$ cat src/rtl/uart_pkg.sv
// Shared types and default constants for the UART receive front end.
package uart_pkg;

    localparam int UART_OVERSAMPLE = 16;
    localparam int UART_DATA_BITS  = 8;

    typedef enum logic [2:0] {
        IDLE   = 3'd0,
        START  = 3'd1,
        DATA   = 3'd2,
        PARITY = 3'd3,
        STOP   = 3'd4
    } uart_state_e;

    function automatic logic maj3(input logic a, input logic b, input logic c);
        return (a & b) | (a & c) | (b & c);
    endfunction

endpackage

$ cat src/rtl/uart_rx_sync.sv
// Two-flop synchroniser for the serial line, reset to idle-high.
// With UART_RX_MAJORITY_EN it also keeps a tick-spaced history and votes 2-of-3.
module uart_rx_sync
    import uart_pkg::*;
(
    input  logic clk,
    input  logic rst,
`ifdef UART_RX_MAJORITY_EN
    input  logic i_tick,
`endif
    input  logic i_rx,
    output logic o_rxs,
    output logic o_bit
);

    logic r_meta;
    logic r_sync;

    // Metastability filter on the raw line.
    always_ff @(posedge clk or posedge rst) begin
        if (rst) begin
            r_meta <= 1'b1;
            r_sync <= 1'b1;
        end else begin
            r_meta <= i_rx;
            r_sync <= r_meta;
        end
    end

    assign o_rxs = r_sync;

`ifdef UART_RX_MAJORITY_EN
    logic [1:0] r_hist;

    // History of the synchronised line as seen on the two previous ticks.
    always_ff @(posedge clk or posedge rst) begin
        if (rst) begin
            r_hist <= 2'b11;
        end else if (i_tick) begin
            r_hist <= {r_hist[0], r_sync};
        end else begin
            r_hist <= r_hist;
        end
    end

    assign o_bit = maj3(r_hist[1], r_hist[0], r_sync);
`else
    assign o_bit = r_sync;
`endif

endmodule

$ cat src/rtl/uart_rx_fsm.sv
// UART receiver: start detect, mid-cell sampling, LSB-first assembly, parity/stop capture.
// Build option UART_RX_MAJORITY_EN selects 2-of-3 voting, deciding one tick later.
module uart_rx_fsm
    import uart_pkg::*;
#(
    parameter int OVERSAMPLE = UART_OVERSAMPLE,
    parameter int DATA_BITS  = UART_DATA_BITS
) (
    input  logic                 clk,
    input  logic                 rst,
    input  logic                 baud_tick,
    input  logic                 rx_serial,
    output logic [DATA_BITS-1:0] RX_DATA,
    output logic                 parity_bit,
    output logic                 parity_load,
    output logic                 data_valid,
    output logic                 frame_error,
    output logic                 busy
);

    localparam int TW = $clog2(OVERSAMPLE);
    localparam int BW = $clog2(DATA_BITS + 1);
`ifdef UART_RX_MAJORITY_EN
    localparam int START_PT_I = OVERSAMPLE / 2;
`else
    localparam int START_PT_I = OVERSAMPLE / 2 - 1;
`endif
    localparam logic [TW-1:0] START_PT = TW'(START_PT_I);
    localparam logic [TW-1:0] MID_PT   = TW'(OVERSAMPLE - 1);
    localparam logic [BW-1:0] LAST_BIT = BW'(DATA_BITS - 1);

    logic w_rxs;
    logic w_bit;

    uart_rx_sync u_sync (
        .clk    (clk),
        .rst    (rst),
`ifdef UART_RX_MAJORITY_EN
        .i_tick (baud_tick),
`endif
        .i_rx   (rx_serial),
        .o_rxs  (w_rxs),
        .o_bit  (w_bit)
    );

    uart_state_e          r_state;
    uart_state_e          w_next_state;
    logic [TW-1:0]        r_tick_cnt;
    logic [TW-1:0]        w_next_tick;
    logic [BW-1:0]        r_bit_cnt;
    logic [BW-1:0]        w_next_bit;
    logic                 w_shift_en;
    logic                 w_load_data;
    logic                 w_parity_smp;
    logic                 w_stop_smp;

    logic [DATA_BITS-2:0] r_shift;
    logic [DATA_BITS-1:0] r_rx_data;
    logic                 r_parity_bit;
    logic                 r_pload_pend;
    logic                 r_parity_load;
    logic                 r_stop_pend;
    logic                 r_stop_bit;
    logic                 r_data_valid;
    logic                 r_frame_error;
    logic                 r_busy;

    // State, tick and bit counter registers.
    always_ff @(posedge clk or posedge rst) begin
        if (rst) begin
            r_state    <= IDLE;
            r_tick_cnt <= '0;
            r_bit_cnt  <= '0;
        end else begin
            r_state    <= w_next_state;
            r_tick_cnt <= w_next_tick;
            r_bit_cnt  <= w_next_bit;
        end
    end

    // Next-state and sample strobes; nothing advances without a baud tick.
    always_comb begin
        w_next_state = r_state;
        w_next_tick  = r_tick_cnt;
        w_next_bit   = r_bit_cnt;
        w_shift_en   = 1'b0;
        w_load_data  = 1'b0;
        w_parity_smp = 1'b0;
        w_stop_smp   = 1'b0;
        if (baud_tick) begin
            case (r_state)
                IDLE: begin
                    if (!w_rxs) begin
                        w_next_state = START;
                        w_next_tick  = '0;
                    end else begin
                        w_next_state = IDLE;
                    end
                end
                START: begin
                    if (r_tick_cnt == START_PT) begin
                        w_next_tick  = '0;
                        w_next_bit   = '0;
                        w_next_state = w_bit ? IDLE : DATA;
                    end else begin
                        w_next_tick = r_tick_cnt + 1'b1;
                    end
                end
                DATA: begin
                    if (r_tick_cnt == MID_PT) begin
                        w_next_tick = '0;
                        w_shift_en  = 1'b1;
                        if (r_bit_cnt == LAST_BIT) begin
                            w_load_data  = 1'b1;
                            w_next_bit   = '0;
                            w_next_state = PARITY;
                        end else begin
                            w_next_bit = r_bit_cnt + 1'b1;
                        end
                    end else begin
                        w_next_tick = r_tick_cnt + 1'b1;
                    end
                end
                PARITY: begin
                    if (r_tick_cnt == MID_PT) begin
                        w_next_tick  = '0;
                        w_parity_smp = 1'b1;
                        w_next_state = STOP;
                    end else begin
                        w_next_tick = r_tick_cnt + 1'b1;
                    end
                end
                STOP: begin
                    if (r_tick_cnt == MID_PT) begin
                        w_next_tick  = '0;
                        w_stop_smp   = 1'b1;
                        w_next_state = IDLE;
                    end else begin
                        w_next_tick = r_tick_cnt + 1'b1;
                    end
                end
                default: begin
                    w_next_state = IDLE;
                    w_next_tick  = '0;
                    w_next_bit   = '0;
                end
            endcase
        end else begin
            w_next_state = r_state;
        end
    end

    // Datapath and output strobes; strobes trail their sample tick by one clock.
    always_ff @(posedge clk or posedge rst) begin
        if (rst) begin
            r_shift       <= '0;
            r_rx_data     <= '0;
            r_parity_bit  <= 1'b0;
            r_pload_pend  <= 1'b0;
            r_parity_load <= 1'b0;
            r_stop_pend   <= 1'b0;
            r_stop_bit    <= 1'b0;
            r_data_valid  <= 1'b0;
            r_frame_error <= 1'b0;
            r_busy        <= 1'b0;
        end else begin
            if (w_shift_en) begin
                r_shift <= {w_bit, r_shift[DATA_BITS-2:1]};
            end
            if (w_load_data) begin
                r_rx_data <= {w_bit, r_shift};
            end
            if (w_parity_smp) begin
                r_parity_bit <= w_bit;
            end
            if (w_stop_smp) begin
                r_stop_bit <= w_bit;
            end
            if (r_stop_pend) begin
                r_frame_error <= ~r_stop_bit;
            end
            r_pload_pend  <= w_parity_smp;
            r_parity_load <= r_pload_pend;
            r_stop_pend   <= w_stop_smp;
            r_data_valid  <= r_stop_pend;
            r_busy        <= (w_next_state != IDLE);
        end
    end

    assign RX_DATA     = r_rx_data;
    assign parity_bit  = r_parity_bit;
    assign parity_load = r_parity_load;
    assign data_valid  = r_data_valid;
    assign frame_error = r_frame_error;
    assign busy        = r_busy;

endmodule

$ cat config.mk
export PLATFORM = ihp-sg13g2
export DESIGN_NAME = uart_rx_fsm
export DESIGN_NICKNAME = d
export VERILOG_FILES = /design/src/rtl/uart_pkg.sv /design/src/rtl/uart_rx_sync.sv /design/src/rtl/uart_rx_fsm.sv
export SDC_FILE = /design/constraint.sdc
export NUM_CORES = 1
export LEC_CHECK = 0
export ABC_AREA = 0
export BUFFER_PORTS_ARGS = -buffer_cell sg13g2_buf_1
export CAP_MARGIN = 30
export CELL_PAD_IN_SITES_DETAIL_PLACEMENT = 1
export CELL_PAD_IN_SITES_GLOBAL_PLACEMENT = 1
export CORE_ASPECT_RATIO = 0.9
export CORE_MARGIN = 18
export CORE_UTILIZATION = 51
export CTS_CLUSTER_SIZE = 4
export DETAILED_ROUTE_END_ITERATION = 7
export PLACE_DENSITY_LB_ADDON = 0.08
export SYNTH_ARGS = -nofsm -noshare
export SYNTH_HDL_FRONTEND = slang
export SYNTH_SLANG_ARGS = --single-unit
$ cat constraint.sdc
create_clock -name clk -period 3.2 [get_ports clk]
set_input_delay 0 -clock clk [delete_from_list [all_inputs] [get_ports clk]]
set_output_delay 0 -clock clk [all_outputs]
set_load 0.05 [all_outputs]
**Word-level counts from Yosys, hierarchy flattened**

Cells that the tools add are included.

- Add/subtract/negate cells: 2
- Equality and inequality tests: 10
- Mux-type cells: 28
- Bitwise operators: 2
- Reductions and logical operators: 6

Operators with widths:

| kind | count |
|---|---|
| $mux W4 | 6 |
| $pmux W4 S3 | 2 |
| $mux W3 | 6 |
| $pmux W3 S5 | 1 |
| $mux W1 | 12 |
| $add A4 B1 Y4 const B | 2 |
| $eq A4 B3 Y1 const B | 2 |
| $eq A3 B2 Y1 const B | 2 |
| $ne A2 B2 Y1 const B | 3 |
| $reduce_or A3 Y1 | 2 |
| $eq A4 B4 Y1 const B | 1 |
| $reduce_and A4 Y1 | 1 |
| $eq A3 B1 Y1 const B | 1 |
| $eq A3 B3 Y1 const B | 1 |
| $logic_not A3 Y1 | 1 |
| $reduce_bool A3 Y1 | 1 |
| $mux W2 | 1 |
| $not A1 Y1 | 2 |
| $reduce_and A2 Y1 | 1 |

- Bits in registers: 36
- Output and inout bits: 13
- Word-level logic and storage cells: 63

**Depth between registers and ports, before layout**

Gate-level depths: netlist of run 1.

- Depth after elaboration: 6
- Mapped depth: 6

**Cells and area by module**

From an unflattened synthesis of run 1, not the netlist that was laid out.

- Cell total of the unflattened synthesis: 137
- Area total of the unflattened synthesis: 2923.0 sq um

Modules (own cells, without submodules):

| module | instances | cells each | area each (sq um) | seq. area each (sq um) |
|---|---|---|---|---|
| uart_rx_fsm | 1 | 131 | 2796.0 | 1665.6 |
| uart_rx_sync | 1 | 6 | 127.0 | 98.0 |

**Worst setup path after synthesis of run 1**

Ideal clock, no wire load.

- Path type: register to register
- Start: reg r_state[2]
- End: reg r_rx_data[0], in the netlist RX_DATA[0]
- Data arrival time: 941 ps
- Setup slack: 2138 ps
- Stages on the path, launching flop included: 7
- Buffers on the path: 2
- Path through: dfrbpq_1 buf_4 nand2b_2 nor4_2 nand4_1 buf_4 mux2_1

- Cells in the longest elaborated chain, start to end: 3

Ends and longest elaborated chain:

| element | RTL line | RTL |
|---|---|---|
| from (decl) | uart_rx_fsm.sv:46 | `uart_state_e r_state;` |
| from (signal assigned) | uart_rx_fsm.sv:75 | `r_state <= w_next_state;` |
| $eq A3 B2 Y1 | uart_rx_fsm.sv:91 | `case (r_state)` |
| $mux W1 | uart_rx_fsm.sv:91 |  |
| $mux W1 | uart_rx_fsm.sv:90 | `if (baud_tick) begin` |
| to (signal assigned) | uart_rx_fsm.sv:171 | `r_rx_data <= {w_bit, r_shift};` |
| to (decl) | uart_rx_fsm.sv:58 | `logic [DATA_BITS-1:0] r_rx_data;` |

Every way passes these cells.
A chain may end at the register's enable or synchronous reset.

**Worst setup path after layout of run 1**

- Start: reg r_tick_cnt[0]
- End: reg r_rx_data[2], in the netlist RX_DATA[2]

- Cells in the longest elaborated chain, start to end: 4

Ends and longest elaborated chain:

| element | RTL line | RTL |
|---|---|---|
| from (decl) | uart_rx_fsm.sv:48 | `logic [TW-1:0] r_tick_cnt;` |
| from (signal assigned) | uart_rx_fsm.sv:76 | `r_tick_cnt <= w_next_tick;` |
| $eq A4 B4 Y1 | uart_rx_fsm.sv:110 | `if (r_tick_cnt == MID_PT) begin` |
| $mux W1 | uart_rx_fsm.sv:110 |  |
| $mux W1 | uart_rx_fsm.sv:91 |  |
| $mux W1 | uart_rx_fsm.sv:90 |  |

Every way passes these cells.

==> results.sh, run 1 <==
export IMPL_status="finished clean"
export IMPL_die_area_um2=12300
export IMPL_power_density_nw_per_um2=358
export IMPL_rsz0062_at_grt="false"
export IMPL_critPathCaptureType="flip-flop"
export IMPL_port_buffers=16
export IMPL_synth_xor_area_frac=0.00508
export IMPL_synthFlopType="dfrbpq_1"
export IMPL_ys_ff_latch=36
export IMPL_crit_chain="nand3_1 > nor4_2 > nand4_1 > buf_1 > mux2_1"
export IMPL_gr_total_overflow=0
export IMPL_synthToLayoutAreaGrowth_pct=11.0
export IMPL_timing_rr_end="RX_DATA[2]$_DFFE_PP0P_"
export IMPL_clkTransAtPathRegs_ps=40
export IMPL_n_fill_cell=334
export IMPL_startpoint_type="flip-flop"
export IMPL_synth_top_cell_area_share=0.617
export IMPL_antenna_cells=0
export IMPL_critPathKind="reg -> reg"
export IMPL_multi_input_comb_area_um2=983
export IMPL_slew_viol_final=0
export IMPL_drv_fanout=0
export IMPL_yosysSeqAreaShare=0.617
export IMPL_clk_latency_ps=220
export IMPL_maxSlewHeadroom=0.884
export IMPL_syn_num_nets=144
export IMPL_endpoint="RX_DATA[2]$_DFFE_PP0P_"
export IMPL_clock_skew_ps=3.80
export IMPL_start_util=0.537
export IMPL_setup_violations=0
export IMPL_ant_nets=0
export IMPL_grt_use_total=0.0569
export IMPL_peakVddDrop_mv=2.06
export IMPL_grt_pass1_vias=1193
export IMPL_grt_start_max_net_pins=9
export IMPL_max_cap_violations=0
export IMPL_crit_reg2reg_launch="r_tick_cnt[0]$_DFFE_PP0P_"
export IMPL_yosysTopAreaCell="dfrbpq_1"
export IMPL_yosys_area_share_simple=0.152
export IMPL_routed_wl_mm=4.43
export IMPL_synth_area_um2=2860
export IMPL_dp_cells=160
export IMPL_cts_tree="done"
export IMPL_die_w_um=115
export IMPL_cts_buffers=9
export IMPL_max_stage_delay_ps=250
export IMPL_vias_per_cell=6.33
export IMPL_place_gp_congestion=0.448
export IMPL_synth_area_leaders="dfrbpq_1, mux2_1, a21oi_1"
export IMPL_ys_warn_count=1
export IMPL_hp_class="in -> reg"
export IMPL_via_count=1108
export IMPL_muxShareOfSynthArea=0.108
export IMPL_critical_path_slowest_cell="nor4_2"
export IMPL_drc=0
export IMPL_drive_above_1_share=0.0629
export IMPL_final_nets=177
export IMPL_wl_per_cell_um=25.3
export IMPL_cts_resized=0
export IMPL_crit_fanout=8
export IMPL_holdPathStages=4
export IMPL_dpl_hpwl_mm=3.43
export IMPL_boundaryPins=17
export IMPL_cts_sinks=36
export IMPL_synth_comb_area_leader="simple AND/OR/NAND/NOR gates"
export IMPL_synthTopCellsByCount="dfrbpq_1, mux2_1, nor2_1, inv_1, nand2_1"
export IMPL_first_pass_iters=4
export IMPL_r2r_cells=5
export IMPL_min_period_ps=1440
export IMPL_synth_distinct_cells=26
export IMPL_netlist_instances=140
export IMPL_cts_root_buf="buf_4"
export IMPL_worstPathArrival_ps=1540
export IMPL_tightest_slew_ps=290
export IMPL_grt_pass1_wl_mm=7.44
export IMPL_core_area_um2=5320
export IMPL_cp_required_ps=3300
export IMPL_syn_area_per_cell_um2=20.4
export IMPL_hold_viol=0
export IMPL_cp_startpoint="r_tick_cnt[0]$_DFFE_PP0P_"
export IMPL_drt_iter0_drc=62
export IMPL_synth_compound_area_frac=0.0793
export IMPL_final_util=0.596
export IMPL_max_freq_mhz=692
export IMPL_n_tap_cell=0
export IMPL_final_cells=175
export IMPL_cts_max_level=3
export IMPL_synth_most_common_cell="dfrbpq_1"
export IMPL_fp_dieH_um=107
export IMPL_antenna_found_initial=0
export IMPL_r2r_setup_slack_ps=1760
export IMPL_num_rows=18
export IMPL_p_leak_nw=132
export IMPL_cts_buffer_depth=2
export IMPL_finalCritPeriodShare=0.452
export IMPL_seqCellArea_um2=1760
export IMPL_tns_ps=0
## through the flow
| stage | setup slack, ps | hold WS, ps | total power [mW] | area (µm²) |
|---|---|---|---|---|
| after floorplan | 2140 | 50.8 | 0.890 | 2860 |
| after global placement | 1880 | 110 | 0.921 | 2990 |
| after detailed placement | 1760 | 110 | 0.934 | 2990 |
| after CTS | 1770 | 2.11 | 1.14 | 3160 |
| after global routing | 1630 | 153 | 1.19 | 3170 |
| final | 1760 | 141 | 1.14 | 3170 |
## cells in the final DEF (no fill, tap or decap), types with 4 or more instances in the layout
| cell | count |
|---|---|
| nand2_1 | 11 |
| buf_4 | 9 |
| buf_1 | 25 |
| mux2_1 | 17 |
| a21oi_1 | 10 |
| o21ai_1 | 5 |
| nand2b_1 | 4 |
| dfrbpq_1 | 36 |
| nor2_1 | 12 |
| inv_1 | 15 |
## worst max-delay path, delay by kind of cell, from the launching register on
kind,cells,cell delay (ps)
buffers and inverters,1,220
flip-flops,1,240
multiplexers,1,180
AND/OR/NAND/NOR,3,680
## how the worst min path moves through the flow
stage	slack (ps)	end	from
global route	150	r_tick_cnt[3]$_DFFE_PP0P_	baud_tick
finish	140	r_tick_cnt[3]$_DFFE_PP0P_	baud_tick
detailed placement	110	u_sync.r_meta$_DFF_PP1_	rx_serial
floorplan	50	u_sync.r_meta$_DFF_PP1_	rx_serial
global placement	110	u_sync.r_meta$_DFF_PP1_	rx_serial
CTS	2	data_valid$_DFF_PP0_	rst
## cell type report
| class | count | share of cell area |
|---|---|---|
| clock inverters | 4 | 0.00686 |
| flip-flops and latches | 36 | 0.556 |
| inverters | 11 | 0.0189 |
| clock buffers | 9 | 0.0412 |
| multi-input cells | 88 | 0.310 |
| repair buffers | 27 | 0.0675 |
## repair_timing
item                                   in CTS  in global routing
endpoints found under the hold margin       1                  2
hold buffers                                1                  1
setup buffers                               0                  0
## layer usage
metal	vias to the layer above	part of all wire	GRT usage	wire [µm]
Metal3	8	0.46	0.0901	2030
Metal2	518	0.52	0.144	2320
Metal1	582	-	-	-
Metal5	-	0	0	0
Metal4	0	0.019	0	83
## cells by family after synthesis
| kind of cell | count (synthesis) |
|---|---|
| flip-flops | 36 |
| multiplexers | 17 |
| XOR/XNOR | 1 |
| buffers and inverters | 16 |
| AO/OA/AOI/OAI | 22 |
| AND/OR/NAND/NOR | 48 |
## flip-flops by register name (all words and copies together) (netlist names)
| signal | flops |
|---|---|
| r_state | 3 |
| parity_bit | 1 |
| busy | 1 |
| r_shift | 7 |
| u_sync.o_bit | 1 |
| r_pload_pend | 1 |
| RX_DATA | 8 |
| parity_load | 1 |
| r_stop_pend | 1 |
| r_bit_cnt | 4 |
| data_valid | 1 |
| u_sync.r_meta | 1 |
| frame_error | 1 |
| r_tick_cnt | 4 |
| r_stop_bit | 1 |
## power breakdown
part	internal, mW	switching [mW]
logic	0.0707	0.113
clock network	0.107	0.0995
registers	0.700	0.0456
total	0.877	0.258
Note: power is estimated with default switching activity, not from simulation.
==> run 2, diff against run 1 <==
Settings changed: CORE_UTILIZATION 51 to 47.
Clock period 3.2 ns to 1.4 ns, I/O delays scaled along.
==> run 2 against run 1 <==
Maximum frequency up 16%. Sequential power up 130%. Register-to-register slack worse by 1600 ps.
==> results.sh, run 2 (synthesized netlist as in run 1, its figures left out) <==
export IMPL_vias_per_cell=6.25
export IMPL_crit_top_cell="buf_1"
export IMPL_clock_skew_ps=2.97
export IMPL_first_pass_iters=4
export IMPL_dr_wl_metal4_um=136
export IMPL_grt_start_max_net_pins=9
export IMPL_core_area_um2=5860
export IMPL_rsz0062_at_grt="false"
export IMPL_via_count=1113
export IMPL_num_rows=19
export IMPL_drive_above_1_share=0.0674
export IMPL_status="finished clean"
export IMPL_hp_class="in -> async"
export IMPL_grt_pass1_vias=1226
export IMPL_critPathKind="reg -> reg"
export IMPL_startpoint_type="flip-flop"
export IMPL_cts_root_buf="buf_4"
export IMPL_peakVddDrop_mv=4.43
export IMPL_worstPathArrival_ps=1360
export IMPL_fin_area_um2=3190
export IMPL_cts_resized=0
export IMPL_drv_fanout=0
export IMPL_cts_max_level=3
export IMPL_crit_fanout=7
export IMPL_path_delay_family="simple AND/OR/NAND/NOR gates"
export IMPL_crit_buf_inv=2
export IMPL_place_gp_congestion=0.448
export IMPL_power_density_nw_per_um2=825
export IMPL_n_fill_cell=379
export IMPL_cts_tree="done"
export IMPL_crit_chain="nand2b_2 > nor4_2 > buf_1 > buf_1 > mux2_1"
export IMPL_ant_nets=0
export IMPL_grt_pass1_wl_mm=7.61
export IMPL_maxSlewHeadroom=0.860
export IMPL_drt_iter0_drc=99
export IMPL_synthToLayoutAreaGrowth_pct=11.5
export IMPL_tightest_slew_ps=351
export IMPL_tns_ps=0
export IMPL_dpl_hpwl_mm=3.38
export IMPL_die_area_um2=13000
export IMPL_critical_path_slowest_cell="dfrbpq_1"
export IMPL_multi_input_comb_area_um2=983
export IMPL_n_tap_cell=0
export IMPL_critPathCaptureType="flip-flop"
export IMPL_die_w_um=118
export IMPL_clk_latency_ps=220
export IMPL_largest_reg_flops=8
export IMPL_final_nets=180
export IMPL_final_common_cell="dfrbpq_1"
export IMPL_max_freq_mhz=803
export IMPL_max_cap_violations=0
export IMPL_hold_viol=0
export IMPL_antenna_found_initial=0
export IMPL_slew_viol_final=0
export IMPL_wl_per_cell_um=25.3
export IMPL_fp_dieH_um=110
export IMPL_drt_metal2_wl_mm=2.30
export IMPL_cts_sinks=36
export IMPL_p_leak_nw=165
export IMPL_grt_use_total=0.0544
export IMPL_placed_cell_area_um2=3020
export IMPL_setup_violations=0
export IMPL_finalCritPeriodShare=0.890
export IMPL_seqCellArea_um2=1760
export IMPL_cts_buffer_depth=2
export IMPL_max_stage_delay_ps=230
export IMPL_layout_common_cells="dfrbpq_1, buf_1, mux2_1, inv_1, nor2_1"
export IMPL_antenna_cells=0
export IMPL_clkTransAtPathRegs_ps=40
export IMPL_wl_metal3_mm=2.08
export IMPL_boundaryPins=17
export IMPL_drc=0
export IMPL_cp_required_ps=1510
export IMPL_routed_wl_mm=4.51
export IMPL_cts_buffers=9
export IMPL_start_util=0.488
export IMPL_min_period_ps=1250
export IMPL_gr_total_overflow=0
export IMPL_port_buffers=16
[run 2: cell types whose count changed in the layout (fill, tap and decap cells not counted), sizes merged]
cell         change
buf              +4
dlygate4sd3      -1
[run 2: area by class of cell]
cell class / count / area share
inverter: 11 / 0.0188
clock buffer: 9 / 0.0410
sequential: 36 / 0.553
timing repair buffer: 30 / 0.0717
clock inverter: 4 / 0.00683
multi-input combinational: 88 / 0.308
[run 2: where the power goes]
group	switching (mW)	internal, mW
Combinational	0.262	0.169
Clock	0.232	0.244
Sequential	0.118	1.60
Total	0.612	2.02
[run 2: final timing paths]
kind | cells past startpoint | start | to | slack, ps
hold / removal | 2 | rst | r_shift[4]$_DFFE_PP0P_ | 120
min in group clk | 4 | baud_tick | r_tick_cnt[3]$_DFFE_PP0P_ | 130
setup / recovery | 5 | r_state[2]$_DFF_PP0_ | r_shift[2]$_DFFE_PP0P_ | 150
hold reg to reg | 0 | r_pload_pend$_DFF_PP0_ | parity_load$_DFF_PP0_ | 200
max in group asynchronous | 4 | rst | r_tick_cnt[0]$_DFFE_PP0P_ | 870
setup reg to reg | 5 | r_state[2]$_DFF_PP0_ | r_shift[2]$_DFFE_PP0P_ | 150
[run 2: through the flow]
stage | std cells | util | setup slack [ps] | power, mW | hold slack [ps]
after floorplan | 140 | - | 338 | 2.03 | 50.8
after global placement | 164 | 0.515 | 214 | 2.14 | 106
after detailed placement | 164 | 0.515 | 164 | 2.17 | 110
after CTS | 178 | 0.544 | 140 | 2.65 | 120
after global routing | 178 | 0.544 | 43.0 | 2.77 | 136
final | 178 | 0.544 | 154 | 2.63 | 117
[run 2: repair_timing]
action,in CTS,in global routing
setup buffers,0,0
setup endpoints to repair,0,0
hold endpoints to repair,1,0
hold buffers,1,0
[run 2: layer usage]
metal,vias up,share of wire,global-route usage
Metal5,-,0,0
Metal4,0,0.030,0.00218
Metal3,22,0.46,0.0905
Metal2,506,0.51,0.130
Metal1,585,-,-
[run 2: worst reg2reg max path, stage by stage, from the launching register on]
cell and delay, ps:
dfrbpq_1 230, nand2b_2 180, nor4_2 180, buf_1 160, buf_1 200, mux2_1 200
==> run 3, diff against run 2 <==
Settings changed: CORE_MARGIN 18 to 20, GPL_ROUTABILITY_DRIVEN set to 0.
==> run 3 against run 2 <==
Utilization is 2.7 points higher. Design area decreased by 0.51%. Flip-flop and latch count stayed put. Sequential power hardly changed. Die area rose by 7.1%. Non-clock buffer count is 2 lower. Worst setup slack got worse by 23 ps. Sequential share of layout area is 0.28 points higher. Global-route usage is 0.26 points lower. Register-to-register slack worse by 20 ps. Critical path depth is the same.
==> results.sh, run 3 (synthesized netlist as in run 1, its figures left out) <==
export IMPL_status="finished clean"
export IMPL_postCtsHoldBufs=1
export IMPL_boundaryPins=17
export IMPL_layout_common_cells="dfrbpq_1, buf_1, mux2_1, inv_1, nor2_1"
export IMPL_critical_path_slowest_cell="dfrbpq_1"
export IMPL_cts_buffers=9
export IMPL_gr_total_overflow=0
export IMPL_core_area_um2=5550
export IMPL_path_delay_family="simple AND/OR/NAND/NOR gates"
export IMPL_fp_dieH_um=114
export IMPL_rsz0062_at_grt="false"
export IMPL_final_common_cell="dfrbpq_1"
export IMPL_num_rows=18
export IMPL_min_period_ps=1270
export IMPL_crit_fanout=7
export IMPL_die_w_um=122
export IMPL_drt_metal2_wl_mm=2.25
export IMPL_cp_required_ps=1500
export IMPL_via_count=1085
export IMPL_cts_tree="done"
export IMPL_drive_above_1_share=0.0625
export IMPL_crit_buf_inv=1
export IMPL_hp_class="in -> async"
export IMPL_power_density_nw_per_um2=821
export IMPL_setup_violations=0
export IMPL_grt_pass1_wl_mm=7.61
export IMPL_cts_resized=0
export IMPL_postCtsSetupRepairBufs=0
export IMPL_vias_per_cell=6.16
export IMPL_cts_buffer_depth=2
export IMPL_hold_viol=0
export IMPL_clkTransAtPathRegs_ps=40
export IMPL_clock_skew_ps=4.62
export IMPL_grt_pass1_vias=1234
export IMPL_port_buffers=16
export IMPL_ant_nets=0
export IMPL_peakVddDrop_mv=3.82
export IMPL_final_cells=176
export IMPL_drt_iter0_drc=93
export IMPL_wl_metal3_mm=2.14
export IMPL_start_util=0.515
export IMPL_final_util=0.571
export IMPL_grt_start_max_net_pins=9
export IMPL_n_fill_cell=357
export IMPL_critPathKind="reg -> reg"
export IMPL_crit_chain="nand3_1 > nor4_2 > nand4_1 > buf_1 > mux2_1"
export IMPL_cts_sinks=36
export IMPL_max_cap_violations=0
export IMPL_dr_wl_metal4_um=80
export IMPL_drc=0
export IMPL_startpoint_type="flip-flop"
export IMPL_clk_latency_ps=220
export IMPL_first_pass_iters=4
export IMPL_routed_top_layer="Metal4"
export IMPL_maxSlewHeadroom=0.867
export IMPL_cts_max_level=3
export IMPL_p_leak_nw=147
export IMPL_wl_per_cell_um=25.4
export IMPL_cts_root_buf="buf_4"
export IMPL_dp_cells=162
export IMPL_largest_reg_flops=8
export IMPL_antenna_cells=0
export IMPL_grt_use_total=0.0517
export IMPL_n_tap_cell=0
export IMPL_critPathCaptureType="flip-flop"
export IMPL_final_nets=178
export IMPL_dpl_hpwl_mm=3.42
export IMPL_routed_wl_mm=4.47
export IMPL_worstPathArrival_ps=1370
export IMPL_synthToLayoutAreaGrowth_pct=10.9
export IMPL_slew_viol_final=0
export IMPL_die_area_um2=13900
export IMPL_drv_fanout=0
export IMPL_finalCritPeriodShare=0.906
export IMPL_tns_ps=0
export IMPL_max_freq_mhz=788
export IMPL_tightest_slew_ps=334
export IMPL_antenna_found_initial=0
export IMPL_max_stage_delay_ps=240
==> run 3: final cells by class <==
type	instances	area, µm²	share of cell area
repair buffers	28	212	0.0669
clock buffers	9	131	0.0412
multi-input cells	88	983	0.310
clock inverters	4	21.8	0.00686
inverters	11	59.9	0.0189
flip-flops and latches	36	1760	0.556
==> run 3: where the power goes <==
group          internal, mW  switching [mW]  total [mW]
Combinational         0.160           0.262       0.422
Clock                 0.244           0.234       0.478
Sequential             1.60           0.105        1.70
==> run 3: worst paths after layout <==
check	endpoint	slack (ps)	startpoint	depth (start not counted)
max reg2reg	RX_DATA[2]$_DFFE_PP0P_	130	r_tick_cnt[1]$_DFFE_PP0P_	5
max	RX_DATA[2]$_DFFE_PP0P_	130	r_tick_cnt[1]$_DFFE_PP0P_	5
min in group clk	r_tick_cnt[1]$_DFFE_PP0P_	140	baud_tick	4
min	r_tick_cnt[1]$_DFFE_PP0P_	120	rst	2
max in group asynchronous	r_bit_cnt[1]$_DFFE_PP0P_	990	rst	3
min reg2reg	parity_load$_DFF_PP0_	200	r_pload_pend$_DFF_PP0_	0
==> run 3: per-stage QoR <==
| step | power (mW) | worst slack, ps | hold WS [ps] | cell area [µm²] |
|---|---|---|---|---|
| 2_1_floorplan | 2.03 | 338 | 50.8 | 2860 |
| 3_3_place_gp | 2.11 | 184 | 110 | 3000 |
| 3_5_place_dp | 2.14 | 139 | 112 | 3000 |
| 4_1_cts | 2.62 | 129 | 124 | 3170 |
| 5_1_grt | 2.74 | 0.519 | 131 | 3170 |
| 6_report | 2.60 | 131 | 120 | 3170 |
==> run 3: layer usage <==
metal,vias up,GRT usage
Metal1,580,-
Metal2,492,0.118
Metal3,13,0.0911
Metal4,0,0.000345
Metal5,-,0
